`src/rtl/dg0045_pkg.sv`:
```
// Shared definitions for the DG0045 program-ROM fetch stage: FSM state
// encoding, bus widths, the NOP instruction byte and a small saturating
// increment helper used by the scan-match counter.
package dg0045_pkg;

    localparam int PC_W   = 10;
    localparam int PCHL_W = 5;

    localparam logic [7:0] NOP_BYTE = 8'h00;

    typedef enum logic [2:0] {
        LO_SET,
        LO_WAIT,
        HI_SET,
        HI_WAIT,
        CMP,
        REQ,
        WAIT
    } fetch_state_t;

    // Two-bit increment that sticks at 3 instead of wrapping to 0.
    function automatic logic [1:0] sat_inc2(input logic [1:0] v);
        return (v == 2'b11) ? v : v + 2'd1;
    endfunction

endpackage

```
`src/rtl/dg0045_pc_demux.sv`:
```
// PC_HL de-multiplexer for the DG0045 fetch stage.
// Drives the core's PC_MUX select, waits SETTLE cycles after each toggle
// and captures the low and high halves of the program counter. The fetch
// FSM in the top tells this block which scan phase it is in through four
// one-hot phase strobes; this block reports when the current settle window
// has elapsed and when a full {hi,lo} candidate is ready.
module dg0045_pc_demux
    import dg0045_pkg::*;
#(
    parameter int SETTLE = 1
)(
    input  logic              clk,
    input  logic              rst,
    input  logic              lo_set,
    input  logic              lo_wait,
    input  logic              hi_set,
    input  logic              hi_wait,
    input  logic [PCHL_W-1:0] pc_hl,
    output logic              pc_mux,
    output logic              settle_done,
    output logic              scan_done,
    output logic [PC_W-1:0]   cand
);

    localparam logic [2:0] SETTLE_LAST = 3'(SETTLE - 1);

    logic [2:0]        settle_cnt;
    logic [PCHL_W-1:0] lo;
    logic [PCHL_W-1:0] hi;
    logic              in_wait;

    assign in_wait     = lo_wait | hi_wait;
    assign settle_done = in_wait && (settle_cnt >= SETTLE_LAST);
    assign scan_done   = hi_wait && settle_done;
    assign cand        = {hi, lo};

    // Select register: only the SET phases move it, so it holds its last
    // value while the top is busy issuing or waiting on a ROM read.
    always_ff @(posedge clk or posedge rst) begin
        if (rst) begin
            pc_mux <= 1'b0;
        end else if (lo_set) begin
            pc_mux <= 1'b0;
        end else if (hi_set) begin
            pc_mux <= 1'b1;
        end
    end

    // Settle counter: cleared on every select toggle, counts through the
    // following WAIT phase and saturates rather than wrapping.
    always_ff @(posedge clk or posedge rst) begin
        if (rst) begin
            settle_cnt <= 3'd0;
        end else if (lo_set || hi_set) begin
            settle_cnt <= 3'd0;
        end else if (in_wait && !settle_done && (settle_cnt != 3'd7)) begin
            settle_cnt <= settle_cnt + 3'd1;
        end
    end

    // Half-address capture on the last cycle of each settle window.
    always_ff @(posedge clk or posedge rst) begin
        if (rst) begin
            lo <= '0;
            hi <= '0;
        end else begin
            if (lo_wait && settle_done) begin
                lo <= pc_hl;
            end
            if (hi_wait && settle_done) begin
                hi <= pc_hl;
            end
        end
    end

endmodule

```
`src/rtl/dg0045_rom_fetch.sv`:
```
// DG0045 program-ROM fetch stage (top).
// Continuously scans the core's multiplexed PC_HL bus, and once the
// assembled 10-bit address has been seen unchanged for STABLE_SCANS scans
// and differs from the address already fetched, issues one req/ack read
// and presents the returned byte on a registered output to the core.
// Optional build macro DG0045_FETCH_TIMEOUT_EN bounds the ack wait to
// TIMEOUT cycles, substitutes a NOP on expiry and raises a sticky
// fetch_err flag; without it the wait is unbounded and fetch_err is 0.
module dg0045_rom_fetch
    import dg0045_pkg::*;
#(
    parameter int SETTLE       = 1,
    parameter int STABLE_SCANS = 1,
    parameter int TIMEOUT      = 15
)(
    input  logic              clk,
    input  logic              rst,
    input  logic [PCHL_W-1:0] pc_hl,
    output logic              pc_mux,
    output logic              rom_req,
    output logic [PC_W-1:0]   rom_addr,
    input  logic              rom_ack,
    input  logic [7:0]        rom_data,
    output logic [7:0]        rom_byte,
    output logic              fetch_valid,
    output logic              fetch_err
);

    localparam logic [1:0] MATCH_TARGET = 2'(STABLE_SCANS);

    fetch_state_t    state;
    fetch_state_t    state_next;

    logic            settle_done;
    logic            scan_done;
    logic [PC_W-1:0] cand;

    logic [PC_W-1:0] cur_addr;
    logic            cur_addr_valid;
    logic [PC_W-1:0] prev_cand;
    logic [1:0]      match_cnt;
    logic [1:0]      match_next;

    logic            cand_is_cur;
    logic            launch;
    logic            ack_take;
    logic            timeout_hit;

    dg0045_pc_demux #(
        .SETTLE (SETTLE)
    ) u_demux (
        .clk         (clk),
        .rst         (rst),
        .lo_set      (state == LO_SET),
        .lo_wait     (state == LO_WAIT),
        .hi_set      (state == HI_SET),
        .hi_wait     (state == HI_WAIT),
        .pc_hl       (pc_hl),
        .pc_mux      (pc_mux),
        .settle_done (settle_done),
        .scan_done   (scan_done),
        .cand        (cand)
    );

    // A candidate equal to the address already held needs no read; anything
    // else counts toward stability, restarting at 1 whenever it changes.
    assign cand_is_cur = cur_addr_valid && (cand == cur_addr);
    assign match_next  = (cand == prev_cand) ? sat_inc2(match_cnt) : 2'd1;
    assign launch      = (state == CMP) && !cand_is_cur && (match_next >= MATCH_TARGET);
    // Acks are only honoured in WAIT; one arriving alongside the rising
    // request (REQ) or during scanning is dropped.
    assign ack_take    = (state == WAIT) && rom_ack;

    // FSM state register.
    always_ff @(posedge clk or posedge rst) begin
        if (rst) begin
            state <= LO_SET;
        end else begin
            state <= state_next;
        end
    end

    // Next-state logic: scan lo, scan hi, compare, then optionally one read.
    always_comb begin
        state_next = state;
        unique case (state)
            LO_SET:  state_next = LO_WAIT;
            LO_WAIT: if (settle_done) state_next = HI_SET;
            HI_SET:  state_next = HI_WAIT;
            HI_WAIT: if (scan_done) state_next = CMP;
            CMP:     state_next = launch ? REQ : LO_SET;
            REQ:     state_next = WAIT;
            WAIT:    if (ack_take || timeout_hit) state_next = LO_SET;
            default: state_next = LO_SET;
        endcase
    end

    // Stability tracking across consecutive completed scans.
    always_ff @(posedge clk or posedge rst) begin
        if (rst) begin
            match_cnt <= 2'd0;
            prev_cand <= '0;
        end else if (state == CMP) begin
            if (cand_is_cur) begin
                match_cnt <= 2'd0;
            end else begin
                match_cnt <= match_next;
                prev_cand <= cand;
            end
        end
    end

    // ROM handshake and instruction-byte register. The request and address
    // are launched as the FSM enters REQ so that rom_req is already high
    // there; rom_byte only ever moves on an accepted ack or a timeout.
    always_ff @(posedge clk or posedge rst) begin
        if (rst) begin
            cur_addr       <= '0;
            cur_addr_valid <= 1'b0;
            rom_addr       <= '0;
            rom_req        <= 1'b0;
            rom_byte       <= NOP_BYTE;
            fetch_valid    <= 1'b0;
        end else if (launch) begin
            cur_addr       <= cand;
            cur_addr_valid <= 1'b1;
            rom_addr       <= cand;
            rom_req        <= 1'b1;
            fetch_valid    <= 1'b0;
        end else if (ack_take) begin
            rom_byte       <= rom_data;
            fetch_valid    <= 1'b1;
            rom_req        <= 1'b0;
        end else if (timeout_hit) begin
            rom_byte       <= NOP_BYTE;
            fetch_valid    <= 1'b1;
            rom_req        <= 1'b0;
        end
    end

`ifdef DG0045_FETCH_TIMEOUT_EN
    localparam logic [3:0] TIMEOUT_LAST = 4'(TIMEOUT - 1);

    logic [3:0] wait_cnt;
    logic       err_q;

    // Expiry fires on the TIMEOUT-th WAIT cycle unless that cycle acks.
    assign timeout_hit = (state == WAIT) && !rom_ack && (wait_cnt == TIMEOUT_LAST);
    assign fetch_err   = err_q;

    // Cycles spent in WAIT for the current read; idle outside WAIT.
    always_ff @(posedge clk or posedge rst) begin
        if (rst) begin
            wait_cnt <= 4'd0;
        end else if (state != WAIT) begin
            wait_cnt <= 4'd0;
        end else if (wait_cnt != 4'hF) begin
            wait_cnt <= wait_cnt + 4'd1;
        end
    end

    // Sticky error flag, cleared only by reset.
    always_ff @(posedge clk or posedge rst) begin
        if (rst) begin
            err_q <= 1'b0;
        end else if (timeout_hit) begin
            err_q <= 1'b1;
        end
    end
`else
    assign timeout_hit = 1'b0;
    assign fetch_err   = 1'b0;
`endif

endmodule
```
`config.mk`:
```
export PLATFORM = asap7
export DESIGN_NAME = dg0045_rom_fetch
export DESIGN_NICKNAME = d
export VERILOG_FILES = /design/src/rtl/dg0045_pkg.sv /design/src/rtl/dg0045_pc_demux.sv /design/src/rtl/dg0045_rom_fetch.sv
export SDC_FILE = /design/constraint.sdc
export NUM_CORES = 1
export LEC_CHECK = 0
export BUFFER_PORTS_ARGS = -buffer_cell BUFx2_ASAP7_75t_R
export CAP_MARGIN = 20
export CORE_MARGIN = 0.5
export CORE_UTILIZATION = 54
export CORNER = TC
export CTS_CLUSTER_SIZE = 14
export DETAILED_ROUTE_END_ITERATION = 10
export PLACE_DENSITY = 0.79
export SETUP_SLACK_MARGIN = 15.0
export SYNTH_ARGS = -nofsm -noshare
export SYNTH_HDL_FRONTEND = slang
export SYNTH_SLANG_ARGS = --single-unit
```
`constraint.sdc`:
```
# times in ps, capacitances in fF
create_clock -name clk -period 310 [get_ports clk]
set_clock_uncertainty 10 [all_clocks]
set_input_delay 46.5 -clock clk [delete_from_list [all_inputs] [get_ports clk]]
set_output_delay 46.5 -clock clk [all_outputs]
set_load 2 [all_outputs]
```
After elaboration in Yosys (flattened, before gate mapping)
Index checks and enable logic that the tools add are counted.
Widths: inputs -> output; s select.
{"block": "word_totals", "regBits": 47, "inputBits": 16, "out_inout_bits": 22, "wordCells": 56}
{"block": "op_classes", "add_sub_neg": 1, "order_cmp": 1, "n_eq_ne": 12, "muxes": 15, "bitwise": 3, "n_reduce_logical": 13}
{"op": "$pmux 3 s7", "count": 1}
{"op": "$eq 10x10->1", "count": 2}
{"op": "$mux 3", "count": 4}
{"op": "$eq 3x3->1 const B", "count": 3}
{"op": "$mux 8", "count": 1}
{"op": "$eq 3x2->1 const B", "count": 2}
{"op": "$logic_and 1x1->1", "count": 6}
{"op": "$mux 1", "count": 6}
{"op": "$mux 2", "count": 3}
{"op": "$ne 2x2->1 const B", "count": 3}
{"op": "$reduce_and 2->1", "count": 2}
{"op": "$reduce_bool 2->1", "count": 2}
{"op": "$eq 3x1->1 const B", "count": 1}
{"op": "$logic_not 3->1", "count": 1}
{"op": "$reduce_and 3->1", "count": 1}
{"op": "$add 2x1->2 const B", "count": 1}
{"op": "$eq 2x2->1 const B", "count": 1}
{"op": "$ge 2x1->1 const B", "count": 1}
{"op": "$not 1->1", "count": 2}
{"op": "$logic_not 1->1", "count": 1}
{"op": "$or 1x1->1", "count": 1}

Depth between registers and ports, before layout
{"block": "depth", "ltp_word": 7, "ltp_mapped": 5, "depth_no_buf": 4}

Modules after synthesis
Synthesis repeated with hierarchy kept, for this count alone.
{"block": "hier_totals", "cells_unflattened": 236, "hier_area_um2": 31.201}
{"module": "dg0045_rom_fetch", "n_inst": 1, "cells_each": 181, "area_each_um2": 23.751, "seq_area_each_um2": 9.098}
{"module": "dg0045_pc_demux", "n_inst": 1, "cells_each": 55, "area_each_um2": 7.450, "seq_area_each_um2": 4.170}

Worst setup path after synthesis
Ideal clock, no wire load.
{"block": "synth_timing", "path_kind": "flip-flop to flip-flop", "start": "register u_demux.lo[3]", "end": "register fetch_valid", "setup_time_ps": 23.5, "t_arrival_ps": 212.6, "required_time_ps": 276.5, "path_slack_ps": 63.9, "stages_incl_launch_ff": 6, "n_path_buf": 1, "period_less_slack_ps": 246.1, "cell_sequence": "DFFASRHQNx1 XOR2x1 OR4x1 OA31x2 BUFx6f AOI21x1"}
{"block": "synth_between", "elab_chain_cells": 6, "elab_cells_between_ends": 10, "cone_classes": "1 x order compare; 2 x eq/ne; 2 x mux; 5 x reduce/logical"}
{"element": "start, declared", "line_no": "dg0045_pc_demux.sv:28", "text": "logic [PCHL_W-1:0] lo;"}
{"element": "start signal, assigned", "line_no": "dg0045_pc_demux.sv:68", "text": "lo <= pc_hl;"}
{"element": "branches (longest 4 deep; another with $ge 2x1->1)"}
{"element": "$logic_and 1x1->1 *", "line_no": "dg0045_rom_fetch.sv:69", "text": "assign launch = (state == CMP) && !cand_is_cur && (match_next >= MATCH_TARGET);"}
{"element": "$mux 1 or $reduce_bool 2->1 (tied branches)"}
{"element": "end signal, assigned", "line_no": "dg0045_rom_fetch.sv:123", "text": "fetch_valid <= 1'b0;"}
{"element": "end signal, assigned", "line_no": "dg0045_rom_fetch.sv:129", "text": "fetch_valid <= 1'b0;"}
{"element": "end signal, assigned", "line_no": "dg0045_rom_fetch.sv:132", "text": "fetch_valid <= 1'b1;"}
{"element": "end, declared", "line_no": "dg0045_rom_fetch.sv:25", "text": "output logic fetch_valid,"}
Every way passes the cells marked *.
A chain may end at the register's enable or synchronous reset.

Worst setup path in the final report
{"block": "layout_timing", "start": "register state[0]", "end": "register rom_byte[2]"}
{"block": "layout_between", "elab_chain_cells": 5, "elab_cells_between_ends": 7, "cone_classes": "2 x eq/ne; 1 x bitwise; 4 x reduce/logical"}
{"element": "start, declared", "line_no": "dg0045_rom_fetch.sv:31", "text": "fetch_state_t state;"}
{"element": "start signal, assigned", "line_no": "dg0045_rom_fetch.sv:79", "text": "state <= state_next;"}
{"element": "$eq 3x3->1", "line_no": "dg0045_rom_fetch.sv:69"}
{"element": "$logic_and 1x1->1 (2 in a row)", "line_no": "dg0045_rom_fetch.sv:69"}
{"element": "$not 1->1 (no line)"}
{"element": "$reduce_and 2->1 (no line) *"}
{"element": "end signal, assigned", "line_no": "dg0045_rom_fetch.sv:131", "text": "rom_byte <= rom_data;"}
{"element": "end, declared", "line_no": "dg0045_rom_fetch.sv:24", "text": "output logic [7:0] rom_byte,"}
Mark *: on every way between the ends. The rest lies on a longest branch, timed or not.

==> qor.yml <==
status: "completed"
synth_most_common_cell: "DFFASRHQNx1"
dp_hpwl_um: 311
die_height_um: 7.77
synth_top_area_share_pct: 53.5
grt_overflow: 0
fillers: 242
port_buffers: 36
drv_cap: 0
die_x_um: 7.77
required_ps: 336
grt_pass1_vias: 1623
synthCells: 160
grt_pass1_wl_um: 676
grt_max_degree: 36
reg2reg_to: "rom_byte[2]$_DFFE_PP0P_"
synth_compound_area_share_pct: 16.5
clkSlewWorstSetupHoldPaths_ps: 31
cts_buffers: 5
post_drt_via_cell_ratio: 5.53
worst_hold_slack_ps: 15.7
yosys_register_bits: 35
h-tree-depth: 2
path_max_fanout: 18
maxSlewViolCount: 0
wl_m2_um: 136
rsz0062_at_grt: "no"
route.m4.wl_um: 34
clock_sinks: 35
setup.worst_path.class: "reg -> reg"
synth_comb_area_leader: "compound AO/OA/AOI/OAI gates"
ant_nets: 0
async_flop_share_pct: 100
cp-end-kind: "flip-flop"
coreArea_um2: 43.4
cts_tree: "done"
irDropWorstVdd_uv: 3950
pwr_density_cell_nw_per_um2: 22500
drt-initial-drc-count: 41
netlist_top_cells_count: "35 x DFFASRHQNx1, 31 x NAND2x1, 27 x INVx1"
start_kind: "flip-flop"
hold_violations: 0
die-area_um2: 60.4
yosys.area.top_type: "DFFASRHQNx1"
routed_wl_um: 426
vias: 1631
diodes: 0
synthFlopType: "DFFASRHQNx1"
detail_route.first_pass.iterations: 2
post_cts_resized: 0
yosys.area_share.simple_pct: 15.8
synth_cell_type_count: 23
nNetsFinal: 262
synth_xor_area_share_pct: 6.53
fin_crit_ps: 261
setup_tns_ps: 0
reg2reg_depth: 5
synth_area_per_cell_um2: 0.155
clk_path_buf_depth: 2
gp_congestion: 0.505
yosysWarnings: 1
fmax_mhz: 3840
cts-root-buf: "BUFx2"
yosys-top-cells-area: "DFFASRHQNx1 54%, NAND2x1 11%, OA21x2 9.1%, XOR2x2 5.8%, INVx1 4.8%"
grt.total_usage_pct: 9.31
timing.rr.start: "state[0]$_DFFE_PP0P_"
tightest_slew_ps: 107
io_pins: 38
synth_fa_ha_area_share_pct: 0
area_growth_syn_to_layout_pct: 27.5
setup_viol: 0
initial_core_util_pct: 57.1
wl_m3_um: 226
post_drt_wl_per_cell_um: 1.44
route.detailed.drc: 0
drive_gt1_share_pct: 42.5
maxSlewHeadroom_pct: 66.6
rrSetupSlack_ps: 49
rows: 24
cellLeakagePower_nw: 19.9
post_synth_instance_area_um2: 24.8
arrival_ps: 287
ys_seq_area_share_pct: 53.5
hp-class: "in -> async"
post-route-period-util_pct: 84.1
startpoint: "state[0]$_DFFE_PP0P_"
worstSkewPairLatency_ps: 52
layout by cell type, fill, tap and decap left out, drive strengths merged, types with 3 or more instances in the layout:
| cell type | instances |
|---|---|
| BUF | 60 |
| DFFASRHQN | 35 |
| TIEHI | 35 |
| NAND2 | 31 |
| INV | 27 |
| OA21 | 22 |
| XOR2 | 10 |
| OA22 | 7 |
| OR4 | 5 |
| AO21 | 4 |
| OR3 | 3 |
timing repair:
item / 4_1_cts / 5_1_grt
setup buffers: 0 / 0
hold endpoints to repair: 1 / 16
hold buffers: 1 / 12
flip-flops by register name, summed over array words and instances (netlist names):
name	flops
cur_addr	9
rom_byte	8
u_demux.hi	5
u_demux.lo	5
state	3
cur_addr_valid	1
fetch_valid	1
prev_cand	1
rom_req	1
u_demux.pc_mux	1
per-layer routing:
layer  share of wire [%]  up-vias  global-route usage, %
M6                     0        0                      0
M3                    53       90                   18.8
M4                   8.0       33                   3.61
M2                    32      870                   19.1
M5                   6.8        0                   4.16
M7                     0        -                      0
M1                     -      638                      -
where the power goes:
| part | leakage, nW | total (mW) | internal, mW | switching, mW |
|---|---|---|---|---|
| logic | 12.6 | 0.340 | 0.189 | 0.150 |
| clock network | 0.784 | 0.0783 | 0.0361 | 0.0422 |
| registers | 6.59 | 0.292 | 0.230 | 0.0620 |
| total | 19.9 | 0.710 | 0.456 | 0.255 |
worst max-delay path: stages (launching register included):
cell	delay, ps
DFFASRHQNx1	83
INVx1	30
OR4x1	41
BUFx3	35
NAND2x1	19
OA21x2	23
kinds of logic after synthesis:
logic type	after synthesis
AO/OA/AOI/OAI	36
AND/OR/NAND/NOR	43
other	2
XOR/XNOR	10
buffers and inverters	34
flip-flops	35
worst max path at each step:
| stage | to | slack, ps |
|---|---|---|
| 4_1_cts | cur_addr[7]$_DFFE_PP0P_ | 52 |
| 2_1_floorplan | fetch_valid$_DFFE_PP0P_ | 64 |
| 3_5_place_dp | fetch_valid$_DFFE_PP0P_ | 54 |
| 5_1_grt | u_demux.hi[1]$_DFFE_PP0P_ | 44 |
| 3_3_place_gp | fetch_valid$_DFFE_PP0P_ | 58 |
| 6_report | rom_byte[2]$_DFFE_PP0P_ | 49 |
metrics by stage:
| step | total power, mW | instances | worst slack [ps] | cell area [µm²] | util, % |
|---|---|---|---|---|---|
| after floorplan | 0.567 | 194 | 63.9 | 26.3 | - |
| after global placement | 0.627 | 274 | 58.2 | 29.9 | 69.0 |
| after detailed placement | 0.634 | 274 | 53.9 | 29.9 | 69.0 |
| after CTS | 0.710 | 283 | 52.0 | 30.7 | 70.8 |
| after global routing | 0.733 | 295 | 44.0 | 31.6 | 72.8 |
| final | 0.710 | 295 | 49.3 | 31.6 | 72.8 |
final cells by class:
cell class                 instances  area (µm²)  area share, %
clock buffer                       8       0.714           2.26
inverter                          27        1.18           3.74
multi-input combinational         89        9.64           30.5
sequential                        35        13.3           42.0
tap                               48        1.40           4.43
tie                               36        1.57           4.98
timing repair buffer              52        3.83           12.1
Note: power is estimated with default switching activity, not from simulation.
